**config.mk**
```make
export PLATFORM = ihp-sg13g2
export DESIGN_NAME = avg_level_monitor
export DESIGN_NICKNAME = d
export VERILOG_FILES = /design/src/rtl/avg_level_monitor.sv
export SDC_FILE = /design/constraint.sdc
export NUM_CORES = 1
export LEC_CHECK = 0
export CAP_MARGIN = 20
export CORE_MARGIN = 35
export CORE_UTILIZATION = 45
export CTS_CLUSTER_DIAMETER = 60
export DETAILED_ROUTE_END_ITERATION = 12
export DONT_BUFFER_PORTS = 1
export GPL_ROUTABILITY_DRIVEN = 0
export HOLD_SLACK_MARGIN = 0.08
export PLACE_DENSITY = 0.58
export SLEW_MARGIN = 20
export SYNTH_ARGS = -nofsm -noshare
export SYNTH_HDL_FRONTEND = slang
export SYNTH_SLANG_ARGS = --single-unit
```
**constraint.sdc**
```tcl
create_clock -name clk -period 1.8 [get_ports clk]
set_clock_uncertainty 0.05 [all_clocks]
set_input_delay 0.36 -clock clk [delete_from_list [all_inputs] [get_ports clk]]
set_output_delay 0.36 -clock clk [all_outputs]
set_load 0.01 [all_outputs]
```
**src/rtl/avg_level_monitor.sv**
```systemverilog
// Level alarm on the averaged sample stream: hysteresis thresholds with a
// debounce run count, rise/fall pulses, running peaks and a saturating sample count.
module avg_level_monitor #(
  parameter int DW       = 8,
  parameter int DEBOUNCE = 4,
  parameter int CNT_W    = 16
) (
  input  logic             clk,
  input  logic             rs,
  input  logic [DW-1:0]    ave_in,
  input  logic             ave_valid,
  input  logic [DW-1:0]    thr_hi,
  input  logic [DW-1:0]    thr_lo,
  input  logic             clr_peak,
  output logic             alarm,
  output logic             alarm_rise,
  output logic             alarm_fall,
  output logic [DW-1:0]    peak_max,
  output logic [DW-1:0]    peak_min,
  output logic [CNT_W-1:0] sample_cnt,
  output logic             cfg_err
);

  typedef enum logic [1:0] {
    S_NORMAL,
    S_ARMING,
    S_ALARM,
    S_CLEARING
  } state_t;

  localparam logic [3:0] DEB = 4'(DEBOUNCE);

  state_t           r_state, w_state_nx;
  logic [3:0]       r_cnt, w_cnt_nx, w_cnt_inc;
  logic             r_alarm, r_rise, r_fall, r_cfg_err;
  logic [DW-1:0]    r_pmax, r_pmin, w_pmax_nx, w_pmin_nx;
  logic [CNT_W-1:0] r_scnt, w_scnt_nx;
  logic             w_above, w_below, w_alarm_nx;

  always_comb begin
    w_state_nx = r_state;
    w_cnt_nx   = r_cnt;
    w_above    = ave_in > thr_hi;
    w_below    = ave_in < thr_lo;
    w_cnt_inc  = r_cnt + 4'd1;
    if (r_cfg_err) begin
      w_state_nx = S_NORMAL;
      w_cnt_nx   = '0;
    end else if (ave_valid) begin
      case (r_state)
        S_NORMAL: begin
          // counter is zero here, so w_cnt_inc is the first qualifying sample
          if (w_above) begin
            if (w_cnt_inc == DEB) begin
              w_state_nx = S_ALARM;
              w_cnt_nx   = '0;
            end else begin
              w_state_nx = S_ARMING;
              w_cnt_nx   = w_cnt_inc;
            end
          end
        end
        S_ARMING: begin
          if (!w_above) begin
            w_state_nx = S_NORMAL;
            w_cnt_nx   = '0;
          end else if (w_cnt_inc == DEB) begin
            w_state_nx = S_ALARM;
            w_cnt_nx   = '0;
          end else begin
            w_cnt_nx   = w_cnt_inc;
          end
        end
        S_ALARM: begin
          if (w_below) begin
            if (w_cnt_inc == DEB) begin
              w_state_nx = S_NORMAL;
              w_cnt_nx   = '0;
            end else begin
              w_state_nx = S_CLEARING;
              w_cnt_nx   = w_cnt_inc;
            end
          end
        end
        S_CLEARING: begin
          if (!w_below) begin
            w_state_nx = S_ALARM;
            w_cnt_nx   = '0;
          end else if (w_cnt_inc == DEB) begin
            w_state_nx = S_NORMAL;
            w_cnt_nx   = '0;
          end else begin
            w_cnt_nx   = w_cnt_inc;
          end
        end
        default: begin
          w_state_nx = S_NORMAL;
          w_cnt_nx   = '0;
        end
      endcase
    end
    w_alarm_nx = (w_state_nx == S_ALARM) || (w_state_nx == S_CLEARING);
  end

  always_comb begin
    w_pmax_nx = r_pmax;
    w_pmin_nx = r_pmin;
    w_scnt_nx = r_scnt;
    if (ave_valid) begin
      if (clr_peak) begin
        w_pmax_nx = ave_in;
        w_pmin_nx = ave_in;
      end else begin
        if (ave_in > r_pmax) w_pmax_nx = ave_in;
        if (ave_in < r_pmin) w_pmin_nx = ave_in;
      end
      if (r_scnt != '1) w_scnt_nx = r_scnt + 1'b1;
    end else if (clr_peak) begin
      w_pmax_nx = '0;
      w_pmin_nx = '1;
    end
  end

  always_ff @(posedge clk) begin
    if (rs) begin
      r_state   <= S_NORMAL;
      r_cnt     <= '0;
      r_alarm   <= 1'b0;
      r_rise    <= 1'b0;
      r_fall    <= 1'b0;
      r_pmax    <= '0;
      r_pmin    <= '1;
      r_scnt    <= '0;
      r_cfg_err <= 1'b0;
    end else begin
      r_state   <= w_state_nx;
      r_cnt     <= w_cnt_nx;
      r_alarm   <= w_alarm_nx;
      r_rise    <= w_alarm_nx & ~r_alarm;
      r_fall    <= ~w_alarm_nx & r_alarm;
      r_pmax    <= w_pmax_nx;
      r_pmin    <= w_pmin_nx;
      r_scnt    <= w_scnt_nx;
      r_cfg_err <= (thr_lo >= thr_hi);
    end
  end

  assign alarm      = r_alarm;
  assign alarm_rise = r_rise;
  assign alarm_fall = r_fall;
  assign peak_max   = r_pmax;
  assign peak_min   = r_pmin;
  assign sample_cnt = r_scnt;
  assign cfg_err    = r_cfg_err;

endmodule

```
# After elaboration in Yosys (flattened, before gate mapping)
# Index checks and enable logic that the tools add are counted.
# Widths: inputs -> output; s select.
word_totals:
  ram_bits: 0
  word_cells: 64
  latchBits: 0
  romBits: 0
  reg_bits: 42
  memories: 0
classes:
  n_eq_ne: 9
  n_reduce_logical: 10
  div: 0
  mul: 0
  n_bitwise: 4
  n_addsub: 2
  muxes: 25
  shift: 0
  magnitude_cmp: 5
ops:
  columns: ["op", "n"]
  rows:
  - ["$mux 8", 8]
  - ["$mux 2", 10]
  - ["$mux 4", 5]
  - ["$add 16x1->16 const B", 1]
  - ["$gt 8x8->1", 2]
  - ["$lt 8x8->1", 2]
  - ["$ne 16x16->1 const B", 1]
  - ["$pmux 4 s4", 1]
  - ["$eq 2x2->1 const B", 4]
  - ["$ge 8x8->1", 1]
  - ["$pmux 2 s4", 1]
  - ["$reduce_and 2->1", 3]
  - ["$reduce_bool 2->1", 3]
  - ["$add 4x1->4 const B", 1]
  - ["$eq 4x3->1 const B", 1]
  - ["$ne 2x2->1 const B", 2]
  - ["$reduce_and 3->1", 1]
  - ["$and 1x1->1", 2]
  - ["$eq 2x1->1 const B", 1]
  - ["$logic_not 2->1", 1]
  - ["$not 1->1", 2]
  - ["$reduce_or 2->1", 1]
  - ["$logic_or 1x1->1", 1]

# Logic depth before layout (Yosys ltp)
# Gate-level depths: netlist of run 1.
depth:
  word_depth: 11
  depth_mapped: 9
  depth_no_buf: 7

# Worst setup path after synthesis of run 1
# No wires, ideal clock.
synth_timing:
  path_kind: "input to register"
  start: "input port ave_in[4]"
  end: "register r_pmax[6], in the netlist peak_max[6]"
  path_stages: 9
  required_ps: 1624
  path_buffers: 2
  setup_slack_ps: 392
  setup_ps: 126
  arrival_time_ps: 1231
  path_cell_list: "buf_4 xnor2_1 and4_1 and3_1 a21oi_1 a21oi_2 buf_4 nand3b_1 a21oi_1"
synth_via:
  elab_chain_len: 3
synth_rtl:
  columns: ["item", "line", "rtl"]
  rows:
  - ["from (decl)", "10", "input logic [DW-1:0] ave_in,"]
  - ["$gt 8x8->1", "114", "if (ave_in > r_pmax) w_pmax_nx = ave_in;"]
  - ["$reduce_bool 2->1 (no line)", null, null]
  - ["$reduce_and 2->1 (no line)", null, null]
  - ["to (signal assigned)", "141", "r_pmax <= w_pmax_nx;"]
  - ["to (decl)", "36", "logic [DW-1:0] r_pmax, r_pmin, w_pmax_nx, w_pmin_nx;"]
# No other way between the ends.
# A chain may end at the register's enable or synchronous reset.

# Final worst setup path of run 1
layout_timing:
  start: "register r_scnt[2], in the netlist sample_cnt[2]"
  end: "register r_scnt[11], in the netlist sample_cnt[11]"
layout_via:
  elab_chain_len: 2
  word_cells_on_any_way: 3
  classes_between: "add/sub: 1; eq/ne: 1; reduce/logical: 1"
layout_rtl:
  columns: ["item", "line", "rtl"]
  rows:
  - ["from (decl)", "37", "logic [CNT_W-1:0] r_scnt, w_scnt_nx;"]
  - ["from (signal assigned)", "143", "r_scnt <= w_scnt_nx;"]
  - ["parallel branches: the longest is 2 deep, another holds $add 16x1->16", null, null]
# Several ways; the timed one is not identified.

==> out/results.tsv, run 1 <==
metric	value	unit
Post-route DRC	0	
post-synthesis sequential area ratio	42.2	%
pre-CTS WS	0.195	ns
Fillers	615	
Worst slew margin	86.1	%
root buf cell	buf_4	
Via Count	2261	
Tmin final	1.51	ns
DIE HEIGHT	173	um
Vias/cell	5.83	
Finished Cell Area	5170	sq um
global-route usage over all layers	4.72	%
fmax	663	MHz
TritonRoute pass-1 iters	4	
antenna viol nets, final	0	
Max VDD drop	4.52	mV
R2R Setup Slk	0.29	ns
most numerous cell in the Yosys netlist	dfrbpq_1	
pin count of the biggest net entering global routing	31	
unrepaired setup endpoints after global routing	no	
# Post-CTS Setup Buffers	0	
num ports	64	
status	completed	
first-pass GRT wire length	15900	um
Post-Syn Instances	337	
dominant synthesized flop cell	dfrbpq_1	
Hold Crit Class	in -> reg	
Pwr Total	1840	uW
max-fanout violation count	0	
clock sink count	41	
Static Leak	0.320	uW
final std cells w/o fill	388	
Longest Clk Path Bufs	2	
share of the synthesized area in the top cell type	42.2	%
Worst setup SP type	flip-flop	
max_cap viols	0	
Setup Viol. Count Final	0	
Worst Hold Launch	rs	
hpwl dp	8620	um
final hold violation count	0	
post-synth cell types	33	
# resized after CTS	0	
Synth area leaders	dfrbpq_1 42%, a21oi_1 6.3%, nor2_1 5.9%	
initial antenna violation count	0	
initial core utilization	47.1	%
placed insts	372	
placed cell area	5000	sq um
vias in the first global route	2208	
CTS tree	done	
post-synth top area cell	dfrbpq_1	
max-slew violations	0	
#FFs+latches synth	41	
Post-synth top cells	41 x dfrbpq_1, 39 x nor2_1, 33 x a21oi_1	
Final period util	83.8	%
R2R depth	7	
setup TNS	0	ns
CP required	1.86	ns
worst-skew pair later-pin latency	0.23	ns
CTS clk-pin slew, worst paths	0.04	ns
Hold Buf Count CTS	0	
hold endpoint	peak_max[7]	
pwr dens	356	nW/um^2
crit path DAT	1.56	ns
Critical R2R Launch	sample_cnt[2]	
Final nets	411	
crit path max fanout	4	
cell area after synthesis	4760	sq um
Die W	173	um
Tightest Pin Transition	0.349	ns
port bufs	0	
drt wl/cell	27.3	um
Placeable Area	10100	sq um
cell row count	26	
Total Wirelength	10600	um
YS warnings	1	
hold depth	1	
drt initial violations	119	
fin worst setup slack	0.291	ns
area grow syn2layout	8.54	%
n_taps	0	
Syn Area/Cell	14.1	sq um
RR Endpoint	sample_cnt[11]	
fraction of layout instances using a drive strength above 1	3.61	%
GRT Residual Overflow	0	
htree depth	3	
critical path type	reg -> reg	
die area	29900	sq um
crit end category	flip-flop	
antenna cell count	0	
CTS buffer count	9	
-- per-stage QoR --
step                      util, %  hold WS [ns]
final                        51.2         0.141
after global routing         51.2         0.168
after CTS                    51.2         0.153
after detailed placement     49.5         0.292
after global placement       49.5         0.285
after floorplan                 -         0.257
-- final cells by class --
cell class	count	area, sq um	share of cell area (%)
Clock buffer	9	131	2.53
Timing Repair Buffer	4	29.0	0.562
Clock inverter	7	38.1	0.738
Inverter	31	169	3.27
Multi-Input combinational cell	255	2490	48.3
Tie cell	41	298	5.76
Sequential cell	41	2010	38.9
-- layer usage --
metal | wire, um | GRT usage, % | up-vias | share of wire (%)
Metal5 | 0 | 0 | - | 0
Metal3 | 4880 | 7.84 | 24 | 46
Metal2 | 5600 | 11.4 | 1001 | 53
Metal1 | - | - | 1236 | -
Metal4 | 125 | 0 | 0 | 1.2
-- critical path: stages, from the launching register on --
cell,delay [ns]
dfrbpq_1,0.27
and3_1,0.18
nand4_1,0.21
nor3_2,0.19
and3_2,0.21
nand3_1,0.11
xor2_1,0.12
nor2_1,0.05
-- worst max-delay path by stage --
stage | slack (ns) | start | endpoint | cells past startpoint
5_1_grt | 0.16 | sample_cnt[2] | sample_cnt[4] | 7
3_5_place_dp | 0.19 | ave_in[7] | r_cnt[3] | 7
3_3_place_gp | 0.25 | thr_lo[3] | r_cnt[1] | 7
2_1_floorplan | 0.39 | ave_in[4] | peak_max[6] | 9
6_report | 0.29 | sample_cnt[2] | sample_cnt[11] | 7
4_1_cts | 0.27 | sample_cnt[2] | sample_cnt[11] | 7
-- kinds of logic (layout without fill, tap and decap cells) --
group           after synthesis  in the layout  synth area share, %
xor+xnor                     17             17                 5.19
buf+inv                      40             51                 5.26
flops                        41             41                 42.2
compound gates               78             78                 16.7
mux                           4              4                 1.53
other cells                   1             41                0.153
simple gates                156            156                 29.0
-- state kept, by name (all words and copies together), names as in the netlist --
| register | flops |
|---|---|
| alarm_fall | 1 |
| r_cnt | 4 |
| r_state | 2 |
| cfg_err | 1 |
| sample_cnt | 16 |
| peak_max | 8 |
| alarm_rise | 1 |
| peak_min | 8 |
-- where the power goes --
part	internal [uW]	switching, uW
registers	1250	29.5
logic	65.9	84.7
clock network	195	218
-- cells in the final DEF, fill, tap and decap left out, types with 11 or more instances in the layout --
master / n
dfrbpq_1: 41
tiehi: 41
nor2_1: 39
inv_1: 38
a21oi_1: 33
nand2_1: 31
nand2b_1: 21
o21ai_1: 21
nor2b_1: 13
nor3_1: 12
xnor2_1: 11
a22oi_1: 11
Note: power is estimated with default switching activity, not from simulation.
==> run 2, diff against run 1 <==
--- a/config.mk
+++ b/config.mk
@@ -5,6 +5,7 @@
 export SDC_FILE = /design/constraint.sdc
 export NUM_CORES = 1
 export LEC_CHECK = 0
+export ABC_AREA = 1
 export CAP_MARGIN = 20
 export CORE_MARGIN = 35
 export CORE_UTILIZATION = 45
==> constraint.sdc (replaced) <==
create_clock -name clk -period 1.5 [get_ports clk]
set_clock_uncertainty 0.05 [all_clocks]
set_input_delay 0.3 -clock clk [delete_from_list [all_inputs] [get_ports clk]]
set_output_delay 0.3 -clock clk [all_outputs]
set_load 0.01 [all_outputs]
==> run 2 against run 1 <==
Net effect: the run now ends with setup timing unresolved; utilization rose by 2.9 points; synthesized cell count rose by 12%; register-to-register slack got worse by 0.42 ns; via count rose by 15%; hold slack got worse by 0.016 ns; critical path depth rose by 5; die area rose by 2.9%; flip-flop and latch count did not move; final area rose by 12%; critical path type unchanged; largest power group unchanged.
==> out/results.tsv, run 2 <==
metric	value	unit	change
status	complete, but fails checks		
failing checks	setup timing		
area of the multi-input gates	2610	sq um	+4.7%
mux share of post-synthesis cell area	0	%	-1.5 points
post-synth cell types	30		-9.1%
switching share of power	20.4	%	+2.3 points
Final nets	494		+20%
CP required	1.56	ns	-0.30 ns
Synth area leaders	dfrbpq_1 40%, nand2_1 8.1%, nand3_1 6.9%		
Final period util	109	%	+25 points
YS warnings	1		unchanged
Setup Viol. Count Final	14		+14
fraction of layout instances using a drive strength above 1	13.4	%	+9.8 points
unrepaired setup endpoints after global routing	yes		
critical path type	reg -> reg		
Longest Clk Path Bufs	2		unchanged
Worst slew margin	91.1	%	+5.0 points
Fillers	650		+5.7%
post-synth top area cell	dfrbpq_1		
layer with the highest usage	Metal2		
grt Metal3 use	8.88	%	+1.0 points
crit end category	flip-flop		
final hold violation count	0		unchanged
post-synthesis sequential area ratio	40.3	%	-1.9 points
drt initial violations	138		+16%
Sw Pwr	480	uW	+44%
hpwl dp	9450	um	+9.5%
largest family of logic cells by synthesized area	simple AND/OR/NAND/NOR gates		
CTS clk-pin slew, worst paths	0.05	ns	about the same
Pint	1870	uW	+24%
Register Area	2020	sq um	+0.45%
crit path DAT	1.69	ns	+0.13 ns
share of the synthesized area in the top cell type	40.3	%	-1.9 points
commonest cells after routing, fill and taps aside	50 x inv_1, 50 x nand2_1, 41 x tiehi		
Post-synth top cells	56 x nand2_1, 44 x inv_1, 41 x dfrbpq_1		
Tightest Pin Transition	0.223	ns	-0.126 ns
GRT Residual Overflow	0		unchanged
#FFs+latches synth	41		unchanged
worst-skew pair later-pin latency	0.23	ns	about the same
Post-Syn Instances	376		+12%
TritonRoute pass-1 iters	4		unchanged
hold endpoint	peak_max[3]		
port bufs	0		unchanged
initial antenna violation count	0		unchanged
post-synthesis simple-gate area fraction	30.8	%	+1.8 points
antenna viol nets, final	0		unchanged
num ports	64		unchanged
fmax	614	MHz	-7.4%
most numerous cell in the Yosys netlist	nand2_1		
initial core utilization	46.5	%	-0.63 points
Tmin final	1.63	ns	+0.120 ns
Combinational Power Share	12.2	%	+4.0 points
grt Metal4 use	0	%	unchanged
Max VDD drop	3.58	mV	-21%
Die W	175	um	+1.4%
area grow syn2layout	16.4	%	
R2R Setup Slk	-0.13	ns	-0.42 ns
Worst setup SP type	flip-flop		
htree depth	3		unchanged
max-slew violations	0		unchanged
Critical R2R Launch	sample_cnt[1]		
Syn Area/Cell	13.3	sq um	-6.0%
CTS tree	done		
hold depth	2		+1
global-route usage over all layers	5.16	%	+0.44 points
root buf cell	buf_4		
crit path max fanout	4		unchanged
CTS buffer count	9		unchanged
cell area after synthesis	4990	sq um	+4.8%
max reg flops	16		unchanged
Via Count	2594		+15%
fin worst setup slack	-0.129	ns	-0.420 ns
cell row count	27		+3.8%
Clk pwr share	21.2	%	-1.3 points
drt wl/cell	24.7	um	-9.7%
Layout Utilization	54.1	%	+2.9 points
pwr dens	405	nW/um^2	+14%
Worst Setup SP	sample_cnt[1]		
max_cap viols	0		unchanged
Metal2 Use GR	12.1	%	+0.66 points
die area	30700	sq um	+2.9%
first-pass GRT wire length	17800	um	+12%
RR Endpoint	sample_cnt[1]		
setup TNS	-1.65	ns	-1.65 ns
vias in the first global route	2608		+18%
Placeable Area	10700	sq um	+6.3%
register share of total power	66.6	%	-2.7 points
Post-route DRC	0		unchanged
Vias/cell	5.51		-5.5%
dominant synthesized flop cell	dfrbpq_1		
DIE HEIGHT	175	um	+1.4%
XOR/XNOR share of the synthesized area	4.07	%	-1.1 points
Worst Hold Launch	ave_in[3]		
antenna cell count	0		unchanged
Static Leak	0.325	uW	+1.4%
n_taps	0		unchanged
clock sink count	41		unchanged
post-synthesis compound-gate area fraction	16.7	%	+0.024 points
max-fanout violation count	0		unchanged
pin count of the biggest net entering global routing	31		unchanged
Total Wirelength	11600	um	+9.6%
R2R depth	12		+5
Hold Crit Class	in -> reg		
[run 2: cell types whose count changed in the layout (fill, tap and decap cells not counted), moves of 13 or more]
cell	delta
buf_1	+36
nand2_1	+19
nand2_2	+13
nand3_1	+31
nor2_1	-14
nor2_2	+16
o21ai_1	+16
[run 2: cell type report]
cell class | count | share of cell area, %
clock buffers | 9 | 2.25
clock inverters | 7 | 0.656
inverters | 46 | 4.59
multi-input cells | 276 | 45.0
flip-flops and latches | 41 | 34.7
tie cells | 41 | 5.13
repair buffers | 51 | 7.66
[run 2: critical path, stage by stage, from the launching register on]
cell	delay, ns
dfrbpq_2	0.19
nand2_2	0.06
nor3_2	0.12
nand4_1	0.19
nor3_2	0.11
nand4_1	0.16
nor3_2	0.11
nand3_1	0.15
buf_2	0.12
buf_2	0.08
nand3_1	0.04
nand2_1	0.05
nor2_1	0.06
[run 2: worst max-delay path by stage]
| stage | slack (ns) | endpoint | cells past startpoint |
|---|---|---|---|
| 6_report | -0.13 | sample_cnt[1] | 12 |
| 5_1_grt | -0.32 | sample_cnt[2] | 12 |
| 4_1_cts | -0.08 | sample_cnt[1] | 12 |
| 3_5_place_dp | -0.07 | sample_cnt[0] | 12 |
| 3_3_place_gp | -0.004 | peak_max[4] | 11 |
| 2_1_floorplan | -0.19 | sample_cnt[9] | 12 |
[run 2: per-layer routing]
layer | up-vias | wire length (um)
Metal1 | 1430 | -
Metal2 | 1135 | 5940
Metal3 | 29 | 5550
Metal4 | 0 | 140
Metal5 | - | 0
[run 2: cells by family after synthesis]
| group | count (synthesis) |
|---|---|
| simple gates | 176 |
| compound gates | 86 |
| buf+inv | 58 |
| flops | 41 |
| xor+xnor | 14 |
| other cells | 1 |
[run 2: per-stage QoR]
step / instances / hold slack (ns) / cell area [sq um] / total power (uW) / setup WS [ns]
after global routing: 471 / 0.106 / 5810 / 2470 / -0.320
after CTS: 473 / 0.111 / 5790 / 2370 / -0.0775
after detailed placement: 445 / 0.253 / 5500 / 1860 / -0.0701
final: 471 / 0.125 / 5810 / 2350 / -0.129
after global placement: 445 / 0.246 / 5500 / 1860 / -0.00421
after floorplan: 416 / 0.230 / 5290 / 1790 / -0.188
[run 2: power by group through the flow]
| stage | logic (uW) | registers (uW) | clock network (uW) |
|---|---|---|---|
| 2_1_floorplan | 208 | 1580 | 0 |
| 3_3_place_gp | 272 | 1590 | 0 |
| 3_5_place_dp | 275 | 1590 | 0 |
| 4_1_cts | 283 | 1570 | 516 |
| 5_1_grt | 326 | 1570 | 566 |
| 6_report | 287 | 1570 | 498 |
[run 2: timing repair]
item                       CTS  global route
setup endpoints to repair   14            25
pin swaps                    3             6
hold endpoints to repair     8             0
hold buffers                 2             0
gates resized for setup      7             9
setup buffers               10             2
==> run 3, diff against run 2 <==
--- a/config.mk
+++ b/config.mk
@@ -5,7 +5,6 @@
 export SDC_FILE = /design/constraint.sdc
 export NUM_CORES = 1
 export LEC_CHECK = 0
-export ABC_AREA = 1
 export CAP_MARGIN = 20
 export CORE_MARGIN = 35
 export CORE_UTILIZATION = 45
==> run 3 against run 2 <==
Net effect: the flow now finishes without violations; cell count is 13% lower; worst setup slack improved by 0.26 ns; via count decreased by 9.3%; largest cell class unchanged; largest power group unchanged.
==> out/results.tsv, run 3 (same netlist as run 1, synthesis figures left out) <==
metric	value	unit	change
status	completed		
Setup Viol. Count Final	0		-14
vias in the first global route	2264		-13%
Combinational Power Share	9.5	%	-2.7 points
DIE HEIGHT	173	um	-1.4%
CP Buf/Inv Count	2		unchanged
Pint	1830	uW	-2.4%
n_taps	0		unchanged
max-slew violations	0		unchanged
CP Cell Sequence	nand2b_1 > and4_1 > and3_1 > a21oi_1 > a21oi_2 > buf_8 > buf_1 > nand2_1 > a21oi_1		
commonest cells after routing, fill and taps aside	41 x dfrbpq_1, 41 x tiehi, 39 x nor2_1		
GRT Residual Overflow	0		unchanged
TritonRoute pass-1 iters	4		unchanged
Clk pwr share	22.5	%	+1.3 points
num ports	64		unchanged
Hold Crit Class	in -> reg		
first-pass GRT wire length	15900	um	-11%
port bufs	0		unchanged
Most common cell on crit path	a21oi_1		
drt initial violations	120		-13%
clock sink count	41		unchanged
max-fanout violation count	0		unchanged
Die W	173	um	-1.4%
critical path type	reg -> reg		
Metal4 wire len	127	um	-9.3%
Final period util	91.0	%	-18 points
unrepaired setup endpoints after global routing	no		
Max VDD drop	4.23	mV	+18%
Worst setup SP type	flip-flop		
antenna viol nets, final	0		unchanged
Layout Utilization	53.4	%	-0.70 points
worst-skew pair later-pin latency	0.23	ns	about the same
Worst slew margin	87.8	%	-3.3 points
global-route usage over all layers	4.68	%	-0.48 points
register share of total power	68.0	%	+1.4 points
fraction of layout instances using a drive strength above 1	4.13	%	-9.2 points
Register Area	2010	sq um	-0.45%
crit path max fanout	8		+4
Top Metal Used	Metal4		
root buf cell	buf_4		
pwr dens	414	nW/um^2	+2.3%
cell row count	26		-3.7%
area grow syn2layout	13.3	%	
CP required	1.56	ns	about the same
CTS buffer count	9		unchanged
max_cap viols	0		unchanged
WL Metal2	5420	um	-8.8%
area of the multi-input gates	2490	sq um	-4.5%
crit path DAT	1.42	ns	-0.27 ns
Crit. path cell count	9		-3
Metal3 Routed Length	5080	um	-8.5%
hold depth	1		-1
Fillers	608		-6.5%
Final nets	435		-12%
htree depth	3		unchanged
CTS tree	done		
hold slack	0.0732	ns	-0.0513 ns
switching share of power	18.2	%	-2.2 points
Placeable Area	10100	sq um	-5.9%
R2R depth	9		-3
Total Wirelength	10600	um	-8.7%
Post-route DRC	0		unchanged
crit-path max cell delay	0.24	ns	+0.05 ns
Static Leak	0.306	uW	-5.7%
die area	29900	sq um	-2.8%
initial core utilization	47.1	%	+0.63 points
Slowest cell on crit path	dfrbpq_1		
Tightest Pin Transition	0.306	ns	+0.0823 ns
Sw Pwr	407	uW	-15%
max reg flops	16		unchanged
final hold violation count	0		unchanged
CP delay by family, top	simple AND/OR/NAND/NOR gates		
Vias/cell	5.71		+3.7%
fmax	733	MHz	+19%
Tmin final	1.36	ns	-0.264 ns
CTS clk-pin slew, worst paths	0.05	ns	about the same
Pwr Total	2230	uW	-5.0%
antenna cell count	0		unchanged
drt wl/cell	25.8	um	+4.4%
hpwl dp	8570	um	-9.2%
setup TNS	0	ns	+1.65 ns
initial antenna violation count	0		unchanged
Via Count	2352		-9.3%
crit end category	flip-flop		
Longest Clk Path Bufs	2		unchanged
pin count of the biggest net entering global routing	31		unchanged
[run 3: changes by cell type in the layout (fill, tap and decap cells not counted), moves of 13 or more]
cell and change:
nor2_1 +14, nand2_1 -19, buf_1 -17, nand3_1 -31, nor2_2 -16, o21ai_1 -16, nand2_2 -13
[run 3: power groups by stage]
| stage | logic (uW) | clock network (uW) | registers, uW |
|---|---|---|---|
| 2_1_floorplan | 161 | 0 | 1540 |
| 3_3_place_gp | 205 | 0 | 1540 |
| 3_5_place_dp | 206 | 0 | 1540 |
| 4_1_cts | 207 | 521 | 1520 |
| 5_1_grt | 237 | 561 | 1520 |
| 6_report | 213 | 502 | 1520 |
[run 3: worst paths after layout]
kind	from	endpoint	slack, ns
worst min register to register	peak_max[1]	peak_max[1]	0.28
worst max register to register	peak_max[5]	peak_max[0]	0.14
worst min-delay path	rs	peak_max[1]	0.07
worst max-delay path	peak_max[5]	peak_max[0]	0.14
[run 3: area by class of cell]
| cell class | instances | area share, % |
|---|---|---|
| clock inverter | 7 | 0.707 |
| multi-input combinational | 255 | 46.2 |
| inverter | 31 | 3.13 |
| timing repair buffer | 28 | 4.74 |
| clock buffer | 9 | 2.42 |
| sequential | 41 | 37.2 |
| tie | 41 | 5.52 |
[run 3: metal layers]
layer,vias up,track usage (%)
Metal5,-,0
Metal4,0,0
Metal3,28,8.01
Metal2,1035,11.0
Metal1,1289,-
[run 3: timing repair]
action	CTS	global route
hold endpoints to repair	0	1
setup buffers	0	1
resized for setup	0	0
hold buffers	0	2
setup endpoints to repair	0	2
[run 3: stage by stage]
stage	cell area, sq um	setup slack [ns]	cells
after floorplan	5050	0.152	377
after global placement	5180	0.0742	393
after detailed placement	5180	0.0449	393
after CTS	5350	0.0792	409
after global routing	5390	0.00607	412
final	5390	0.136	412
